[config.mk]
export PLATFORM = asap7
export DESIGN_NAME = oam_dma
export DESIGN_NICKNAME = d
export VERILOG_FILES = /design/src/rtl/oam_dma.sv
export SDC_FILE = /design/constraint.sdc
export NUM_CORES = 1
export LEC_CHECK = 0
export ABC_CLOCK_PERIOD_IN_PS = 390
export BUFFER_PORTS_ARGS = -buffer_cell BUFx4_ASAP7_75t_R
export CELL_PAD_IN_SITES_DETAIL_PLACEMENT = 1
export CELL_PAD_IN_SITES_GLOBAL_PLACEMENT = 1
export CORE_MARGIN = 1
export CORE_UTILIZATION = 31
export CORNER = WC
export DETAILED_ROUTE_END_ITERATION = 6
export GPL_TIMING_DRIVEN = 0
export HOLD_SLACK_MARGIN = 10.0
export PLACE_DENSITY = 0.79
export SKIP_CTS_REPAIR_TIMING = 1
export SYNTH_ARGS = -nofsm -noshare
export SYNTH_HDL_FRONTEND = slang
export SYNTH_SLANG_ARGS = --single-unit
export TNS_END_PERCENT = 50
[constraint.sdc]
# times in ps, capacitances in fF
create_clock -name clk -period 390 [get_ports clk]
set_input_delay 39 -clock clk [delete_from_list [all_inputs] [get_ports clk]]
set_output_delay 39 -clock clk [all_outputs]
set_load 1 [all_outputs]
[src/rtl/oam_dma.sv]
// oam_dma: copies XFER_LEN bytes from page {src,00} of the system bus into OAM.
//
// A CPU write to FF46 (sampled on the t_cycle==3 edge) latches the source page
// and starts a transfer: one START M-cycle, then XFER_LEN XFER M-cycles. Each
// XFER M-cycle reads {eff_src, idx} over the bus. The byte is written into OAM
// at the t_cycle==3 edge that closes that M-cycle.
//
// Bus ownership: in IDLE and START the CPU owns the system bus, and its
// signals pass straight through. The FF46 register is the exception: it is
// never forwarded. In XFER the DMA owns the bus. CPU reads then return 8'hFF
// and CPU writes are dropped, except for accesses to FF46.
//
// Ports:
//   clk, reset           clock, synchronous active-high reset
//   t_cycle[1:0]         T-cycle phase, M-cycle boundary at 3
//   cpu_*                CPU-side access (addr, enable, write, wdata, rdata)
//   bus_*                system bus toward memory
//   oam_*                OAM write port
//   dma_active           high in START or XFER
//   dbg_state_o[1:0]     current FSM state, for debug and checkers
module oam_dma #(
  parameter int XFER_LEN = 160
) (
  input  logic        clk,
  input  logic        reset,
  input  logic [1:0]  t_cycle,
  input  logic [15:0] cpu_addr,
  input  logic        cpu_enable,
  input  logic        cpu_write,
  input  logic [7:0]  cpu_wdata,
  output logic [7:0]  cpu_rdata,
  output logic [15:0] bus_addr,
  output logic        bus_enable,
  output logic        bus_write,
  output logic [7:0]  bus_wdata,
  input  logic [7:0]  bus_rdata,
  output logic [7:0]  oam_addr,
  output logic [7:0]  oam_wdata,
  output logic        oam_write,
  output logic        dma_active,
  output logic [1:0]  dbg_state_o
);

  typedef enum logic [1:0] {
    IDLE  = 2'd0,
    START = 2'd1,
    XFER  = 2'd2
  } state_t;

  localparam logic [7:0] LAST_IDX = 8'(XFER_LEN - 1);

  state_t     state_q, state_d;
  logic [7:0] src_q, src_d;
  logic [7:0] idx_q, idx_d;

  logic       m_edge;
  logic       is_ff46;
  logic       ff46_wr;
  logic [7:0] eff_src;

  assign m_edge  = (t_cycle == 2'd3);
  assign is_ff46 = (cpu_addr == 16'hFF46);
  assign ff46_wr = cpu_enable & cpu_write & is_ff46 & m_edge;

  // Pages E0-FF are echo RAM. Fold them back onto C0-DF.
  assign eff_src = (src_q >= 8'hE0) ? (src_q - 8'h20) : src_q;

  always_ff @(posedge clk) begin
    if (reset) begin
      state_q <= IDLE;
      src_q   <= 8'h00;
      idx_q   <= 8'h00;
    end else begin
      state_q <= state_d;
      src_q   <= src_d;
      idx_q   <= idx_d;
    end
  end

  // A FF46 write restarts the transfer from any state. It wins over the
  // advance or completion that would otherwise happen at the same edge.
  always_comb begin
    state_d = state_q;
    src_d   = src_q;
    idx_d   = idx_q;
    if (ff46_wr) begin
      src_d   = cpu_wdata;
      idx_d   = 8'h00;
      state_d = START;
    end else if (m_edge) begin
      case (state_q)
        START: state_d = XFER;
        XFER: begin
          if (idx_q == LAST_IDX) state_d = IDLE;
          else                   idx_d   = idx_q + 8'h01;
        end
        default: state_d = state_q;
      endcase
    end
  end

  always_comb begin
    bus_addr   = cpu_addr;
    bus_enable = cpu_enable & ~is_ff46;
    bus_write  = cpu_write;
    bus_wdata  = cpu_wdata;
    cpu_rdata  = is_ff46 ? src_q : bus_rdata;
    oam_addr   = 8'h00;
    oam_wdata  = 8'h00;
    oam_write  = 1'b0;
    if (state_q == XFER) begin
      bus_addr   = {eff_src, idx_q};
      bus_enable = 1'b1;
      bus_write  = 1'b0;
      bus_wdata  = 8'h00;
      cpu_rdata  = is_ff46 ? src_q : 8'hFF;
      oam_write  = m_edge;
      oam_addr   = idx_q;
      oam_wdata  = bus_rdata;
    end
  end

  assign dma_active  = (state_q == START) || (state_q == XFER);
  assign dbg_state_o = state_q;

endmodule

==> results of run 1 <==
## synthesized netlist by cell type
cell type / number
AND2x2: 13
AND3x1: 15
AND4x1: 10
AND5x1: 1
AO21x1: 19
AO32x1: 8
AOI21x1: 2
AOI221x1: 8
BUFx2: 10
BUFx3: 1
BUFx4f: 1
BUFx6f: 3
DFFHQNx1: 18
INVx1: 24
INVx2: 2
NAND2x1: 8
NAND3x1: 2
NAND3x2: 1
NOR2x1: 19
OA211x2: 3
OA21x2: 2
OAI21x1: 13
OR2x2: 1
OR3x1: 6
OR4x1: 3
OR4x2: 1
OR5x1: 2
OR5x2: 2
XOR2x2: 1
## kinds of logic after synthesis
group | Yosys count
AO/OA/AOI/OAI | 55
flip-flops | 18
AND/OR/NAND/NOR | 84
buffers and inverters | 41
XOR/XNOR | 1
## sequential cells by signal (all words and copies together) (netlist names)
register / count
idx_q: 8
src_q: 8
dbg_state_o: 2
## layer usage
metal / up-vias / part of all wire
M7: - / 0
M6: 0 / 0
M5: 0 / 0.053
M4: 49 / 0.090
M3: 152 / 0.46
M2: 1260 / 0.39
M1: 928 / -
## where the power goes
group	total [W]	leakage (nW)	internal (W)	switching (W)
clock	0.0000248	4.71	0.00000983	0.0000149
combinational	0.0000286	493	0.0000176	0.0000105
sequential	0.0000427	45.0	0.0000426	0.0000000000693
## per-stage QoR
stage / util / setup WS (ps)
6_report: 0.5087 / -24.34
3_3_place_gp: 0.4730 / -57.56
4_1_cts: 0.4777 / -151.9
2_1_floorplan: - / 0.3484
5_1_grt: 0.5087 / -38.27
3_5_place_dp: 0.4730 / -63.90
## worst max-delay path by stage
stage,endpoint,cells after the start,slack [ps],start
3_5_place_dp,cpu_rdata[1],6,-64,dbg_state_o[1]
6_report,cpu_rdata[7],6,-24,dbg_state_o[1]
4_1_cts,cpu_rdata[1],6,-152,dbg_state_o[1]
3_3_place_gp,cpu_rdata[2],6,-58,dbg_state_o[1]
5_1_grt,cpu_rdata[7],6,-38,dbg_state_o[1]
2_1_floorplan,dbg_state_o[1],6,0.3,idx_q[0]
## cell type report
cell class	instances	area, um^2
plain buffers	15	1.779
clock buffers	4	0.3353
fillers	526	34.86
inverters	26	1.196
multi-input cells	141	15.05
flip-flops and latches	18	5.249
well taps	62	1.808
repair buffers	103	10.69
## worst reg2reg max path: stages, from the launching register on
cell and delay [ps]:
DFFHQNx1 91, BUFx6f 38, OR4x1 66, OR5x1 97, OA21x2 46, OA211x2 50, BUFx6f 27
==> flow_summary.toml, run 1 <==
[yosys]
synth_fa_ha_area_frac = 0
synth-xor-area-share = 0.007106
synth_top_area_share = 0.2326
synth_seq_cells = 18
ys_seq_area_frac = 0.2326
synth_area_um2 = 22.57
synthCells = 199
ys_types = 29
avgSynthCellArea_um2 = 0.1134
synth_comb_area_leader = "simple AND/OR/NAND/NOR gates"
yosys.area.top_type = "DFFHQNx1"
synthTopCellsByArea = "DFFHQNx1 (23%), AO21x1 (7.4%), NOR2x1 (7.4%)"
ys_warn_count = 1
yosys.area_share.simple = 0.3585
syn_nets = 237
synth_compound_area_frac = 0.2894

[run_status]
outcome = "finished, violations left"
violations = "setup timing"

[grt]
grt_max_degree = 11
use_m3 = 0.1441
grt_pass1_wl_um = 1074
use_m2 = 0.1756
grt_pass1_vias = 2131
track_usage = 0.07667
use_m4 = 0.02866
grt.busiest_layer = "M2"
grt.overflow.total = 0

[placement]
place.port_buffers = 90
dp.final_hpwl_um = 592.4
gp_congestion = 0.5495
placed_area_um2 = 33.56
place_inst = 351

[routing]
antenna_left = 0
wl_m4_um = 68
vias = 2389
first_pass_iters = 3
drc = 0
route.m3.wl_um = 351
routed_wirelength_um = 757
wl_m2_um = 297
avgRoutedWirePerCell_um = 2.051
vias_per_cell = 6.474
first_iter_violations = 40

[sta]
maxSlewHeadroom = 0.6866
finalCritPeriodShare = 1.062
min_period_ps = 414.3
max_freq_ghz = 2.413
tightestPinTransition_ps = 100.3
slew_viol_final = 0
timing.hold.ws_ps = 14.43
tns_ps = -578.6
clock_skew_ps = 6.556
rsz0062_at_grt = "true"
setup_slack_ps = -24.34
finalSetupViolCount = 34
final_hold_viol_count = 0

[critical_path]
crit_fanout = 7
critPathRequiredTime_ps = 351
cp-end-kind = "primary output"
setup.worst_path.start_class = "flop"
path_class = "reg2out"
rr_endpoint = "dbg_state_o[1]"
cpPeakStageDelay_ps = 100
r2r_slack_ps = -16
path_delay_family = "buffers and inverters"
r2r_cells = 6
cp_cell_sequence = "INVx3 > NAND2x2 > BUFx6f > AO32x1 > OAI21x1 > BUFx4f"
crit_slowest_cell = "DFFHQNx1"
reg2reg_from = "idx_q[0]"
arrival_ps = 375
cp.buffers_inverters = 3

[floorplan]
rows = 31
dieArea_um2 = 110.9
die_w_um = 10.53
die_h_um = 10.53
start_util = 0.3181
num_io_pins = 92
coreArea_um2 = 70.96

[clock_network]
clk_pin_slew_worst_paths_ps = 57
cts_sinks = 18
cts_buffer_depth = 2
htreeDepth = 1
cts_tree = "built"
cts-root-buf = "BUFx2"
cts_made_buffers = 3
worstSkewPairLatency_ps = 69

[worst_hold_path]
hold_depth = 3
hold_class = "in2reg"
holdCritStartpoint = "cpu_wdata[0]"
hold_end = "src_q[0]"

[layout]
postLayoutCellArea_um2 = 36.10
area_growth_pct = 59.95
layout-drive-gt1-share = 0.4951
nets = 346
final_cell_mix = "BUFx4 (73), INVx1 (23), AO21x1 (19), BUFx4f (19)"
final_cells = 369
layout_commonest_cell = "BUFx4"
diodes = 0

[job]
cap_viol_max_count = 0

[power]
p_leak_nw = 542.7
power_w = 0.00009600
power_density_nw_per_um2 = 2659
ir_drop_mv = 1.012
No activity file was read; power rests on OpenSTA's default activity.
==> run 2: changes to the inputs <==
Settings changed: ABC_CLOCK_PERIOD_IN_PS 390 to 480, CORE_UTILIZATION 31 to 37, PLACE_DENSITY 0.79 to 0.88.
Clock period 390 ps to 480 ps, I/O delays scaled along.
==> run 2 against run 1 <==
The flow now finishes without violations. Combinational power fell by 21%. Hold slack improved by 8.2 ps. First-iteration DRC count is 5.0% lower. Sequential share of layout area is 0.81 points higher. Total power fell by 20%. Critical path type unchanged.
==> flow_summary.toml, run 2 (same netlist as run 1, synthesis figures left out) <==
[clock_network]
cts_sinks = 18
cts_buffer_depth = 2
cts_made_buffers = 3
cts-root-buf = "BUFx2"
worstSkewPairLatency_ps = 68
htreeDepth = 1
cts_tree = "built"
clk_pin_slew_worst_paths_ps = 50

[layout]
final_cell_mix = "BUFx4 (90), INVx1 (23), NOR2x1 (19), AO21x1 (19), DFFHQNx1 (18)"
postLayoutCellArea_um2 = 34.20
area_growth_pct = 51.55
layout-drive-gt1-share = 0.4765
num-fill-cells = 485
diodes = 0
layout_commonest_cell = "BUFx4"
nets = 337

[sta]
finalSetupViolCount = 0
slew_viol_final = 0
clock_skew_ps = 6.759
min_period_ps = 458.2
max_freq_ghz = 2.182
maxSlewHeadroom = 0.7030
setup_slack_ps = 21.80
timing.hold.ws_ps = 22.66
rsz0062_at_grt = "false"
final_hold_viol_count = 0
finalCritPeriodShare = 0.9546
tightestPinTransition_ps = 95.03

[critical_path]
crit_slowest_cell = "DFFHQNx1"
path_class = "reg2out"
setup.worst_path.start_class = "flop"
crit_fanout = 10
cp-end-kind = "primary output"
path_delay_family = "buffers and inverters"
arrival_ps = 410
cp.buffers_inverters = 3
cpPeakStageDelay_ps = 82
critPathRequiredTime_ps = 432
cp_cell_sequence = "BUFx2 > NAND2x2 > BUFx3 > AO32x1 > OAI21x1 > BUFx4"

[floorplan]
start_util = 0.3839
die_h_um = 9.810
die_w_um = 9.810
rows = 28
dieArea_um2 = 96.24
num_io_pins = 92
coreArea_um2 = 58.79

[grt]
grt_pass1_vias = 2243
track_usage = 0.08815
grt_pass1_wl_um = 1102
grt.overflow.total = 0
grt_max_degree = 11

[routing]
antenna_left = 0
drc = 0
first_iter_violations = 38
first_pass_iters = 2
avgRoutedWirePerCell_um = 1.955
vias = 2300
routed_wirelength_um = 692
vias_per_cell = 6.497

[placement]
dp.final_hpwl_um = 585.4
dpl_worst_slack_ps = 19.29
place.port_buffers = 90
placed_area_um2 = 33.39
gp_congestion = 0.5450

[power]
power_density_nw_per_um2 = 2241
p_leak_nw = 491.5
ir_drop_mv = 0.8197

[worst_hold_path]
hold_class = "in2reg"

[job]
cap_viol_max_count = 0

[run_status]
outcome = "completed"
run 2: changes by cell type in the layout (fill, tap and decap cells not counted), sizes merged:
cell and delta:
NAND2 -1, BUF -8
run 2: cell type report:
cell class | instances | area [um^2] | area share
Multi-Input combinational cell | 140 | 14.84 | 0.4339
Timing Repair Buffer | 95 | 9.564 | 0.2796
Sequential cell | 18 | 5.249 | 0.1535
Tap cell | 56 | 1.633 | 0.04774
Buffer | 15 | 1.400 | 0.04092
Inverter | 26 | 1.181 | 0.03453
Clock buffer | 4 | 0.3353 | 0.009804
run 2: through the flow:
step	TNS [ps]	instances	power [W]	utilization
global route	0	354	0.00007854	0.5818
floorplan	0	199	0.00004387	-
CTS	-1431	349	0.00007683	0.5737
global placement	0	345	0.00005869	0.5680
detailed placement	0	345	0.00005888	0.5680
finish	0	354	0.00007665	0.5818
run 2: worst reg2reg max path, delay by kind of cell (launching register included):
| kind | cells | stage delay (ps) |
|---|---|---|
| buffers and inverters | 1 | 27 |
| AND/OR/NAND/NOR | 2 | 185 |
| flip-flops | 1 | 118 |
| AO/OA/AOI/OAI | 2 | 100 |
run 2: final timing paths:
check | slack [ps] | endpoint | from | cells past startpoint
worst max-delay path | 22 | cpu_rdata[1] | dbg_state_o[0] | 6
worst min-delay path | 23 | dbg_state_o[0] | reset | 3
worst max register to register | 52 | dbg_state_o[1] | idx_q[1] | 5
worst min register to register | 106 | src_q[0] | src_q[0] | 1
run 2: metal layers:
metal | vias up | wire length [um] | part of all wire | GRT usage
M4 | 53 | 50 | 0.072 | 0.02178
M7 | - | 0 | 0 | 0
M3 | 138 | 325 | 0.47 | 0.1762
M5 | 0 | 39 | 0.056 | 0.03231
M6 | 0 | 0 | 0 | 0
M1 | 909 | - | - | -
M2 | 1200 | 276 | 0.40 | 0.1959
run 2: power breakdown:
group          leakage, nW  internal, W    switching (W)   total, W
clock                 4.71   0.00000798        0.0000114  0.0000194
sequential            45.0    0.0000346  0.0000000000541  0.0000347
combinational          442    0.0000141       0.00000801  0.0000226
total                  492    0.0000568        0.0000194  0.0000767
==> run 3: changes to the inputs <==
Settings changed: CORE_MARGIN 1 to 2.
==> run 3 against run 2 <==
First-iteration DRC count is the same. Largest power group unchanged. Design area shrank 1.1%. Sequential share of layout area grew 0.17 points. Critical path depth is the same. Highest routed layer unchanged. Combinational power is essentially flat. Die area grew 45%. Sequential power is essentially flat. Total power shrank 4.5%. Setup slack lost 12 ps. Wire length grew 17%. Utilization shrank 0.24 points. Hold slack gained 3.0 ps.
==> flow_summary.toml, run 3 (same netlist as run 1, synthesis figures left out) <==
[sta]
clock_skew_ps = 6.140
slew_viol_final = 0
maxSlewHeadroom = 0.6709
min_period_ps = 470.0
tightestPinTransition_ps = 105.3
max_freq_ghz = 2.128
final_hold_viol_count = 0
tns_ps = 0
finalCritPeriodShare = 0.9791
finalSetupViolCount = 0
rsz0062_at_grt = "true"

[floorplan]
num_io_pins = 92
rows = 28
die_h_um = 11.81
dieArea_um2 = 139.5
die_w_um = 11.81
start_util = 0.3866
coreArea_um2 = 58.38

[routing]
drc = 0
vias_per_cell = 6.763
routed_wirelength_um = 813
antenna_left = 0
vias = 2367
first_iter_violations = 38
avgRoutedWirePerCell_um = 2.323
first_pass_iters = 4

[clock_network]
clk_pin_slew_worst_paths_ps = 46
cts_tree = "built"
cts_made_buffers = 3
cts_sinks = 18
cts-root-buf = "BUFx2"
worstSkewPairLatency_ps = 67
cts_buffer_depth = 2
htreeDepth = 1

[critical_path]
cp-end-kind = "primary output"
r2r_slack_ps = 62
r2r_cells = 5
setup.worst_path.start_class = "flop"
rr_endpoint = "dbg_state_o[1]"
arrival_ps = 422
critPathRequiredTime_ps = 432
path_class = "reg2out"
crit_fanout = 10
reg2reg_from = "idx_q[1]"

[worst_hold_path]
hold_end = "dbg_state_o[0]"
hold_class = "in2reg"
holdCritStartpoint = "reset"
hold_depth = 3

[grt]
track_usage = 0.06893
grt_max_degree = 11
grt.overflow.total = 0
grt_pass1_wl_um = 1229
grt_pass1_vias = 2349

[layout]
num-fill-cells = 495
area_growth_pct = 49.87
diodes = 0
layout_commonest_cell = "BUFx4"
final_cells = 350
nets = 334
finish.utilization = 0.5794
final_cell_mix = "BUFx4 (90), INVx1 (23), NOR2x1 (19), AO21x1 (19), DFFHQNx1 (18)"
layout-drive-gt1-share = 0.4694

[placement]
gp_congestion = 0.5521
place_inst = 345
dp.final_hpwl_um = 702.9
place.port_buffers = 90

[power]
power_w = 0.00007323
ir_drop_mv = 0.7332
power_density_nw_per_um2 = 2165
p_leak_nw = 480.3

[job]
cap_viol_max_count = 0

[run_status]
outcome = "completed"
run 3: cell types whose count changed in the layout (fill, tap and decap cells not counted), sizes merged:
| cell | previous run | this run |
|---|---|---|
| BUF | 114 | 110 |
run 3: worst max-delay path by stage:
stage	from	endpoint	slack, ps	cells past startpoint
finish	dbg_state_o[0]	cpu_rdata[1]	10	6
global route	dbg_state_o[0]	cpu_rdata[1]	-7	6
CTS	dbg_state_o[1]	cpu_rdata[1]	-64	6
detailed placement	dbg_state_o[1]	cpu_rdata[1]	22	6
global placement	dbg_state_o[1]	cpu_rdata[0]	26	6
floorplan	idx_q[0]	dbg_state_o[1]	80	6
run 3: critical path, cell delays in order, from the launching register on:
cell and delay (ps):
DFFHQNx1 82, BUFx2 53, NAND2x2 45, BUFx2 58, AO32x1 54, OAI21x1 19, BUFx4 44
run 3: layout make-up:
class / instances / area (um^2) / area share
repair buffers: 92 / 9.331 / 0.2759
flip-flops and latches: 18 / 5.249 / 0.1552
plain buffers: 15 / 1.371 / 0.04052
inverters: 26 / 1.181 / 0.03491
well taps: 56 / 1.633 / 0.04828
multi-input cells: 140 / 14.84 / 0.4388
clock buffers: 3 / 0.2187 / 0.006466
run 3: stage by stage:
step / hold slack (ps) / worst slack [ps] / area (um^2)
2_1_floorplan: 65.99 / 79.52 / 22.57
3_3_place_gp: 78.60 / 25.92 / 33.39
3_5_place_dp: 80.10 / 22.32 / 33.39
4_1_cts: 0.2050 / -64.46 / 33.61
5_1_grt: 23.78 / -6.873 / 33.83
6_report: 25.63 / 10.05 / 33.83
run 3: power by group:
group          leakage [nW]  internal (W)  total (W)    switching (W)
clock network          2.83    0.00000507  0.0000157        0.0000106
registers              45.0     0.0000347  0.0000347  0.0000000000547
logic                   432     0.0000141  0.0000228       0.00000826
run 3: layer usage:
layer	wire, um	vias to the layer above	global-route usage
M7	0	-	0
M6	0	0	0
M5	81	0	0.03592
M4	94	56	0.02889
M3	365	174	0.1365
M2	272	1235	0.1362
M1	-	902	-
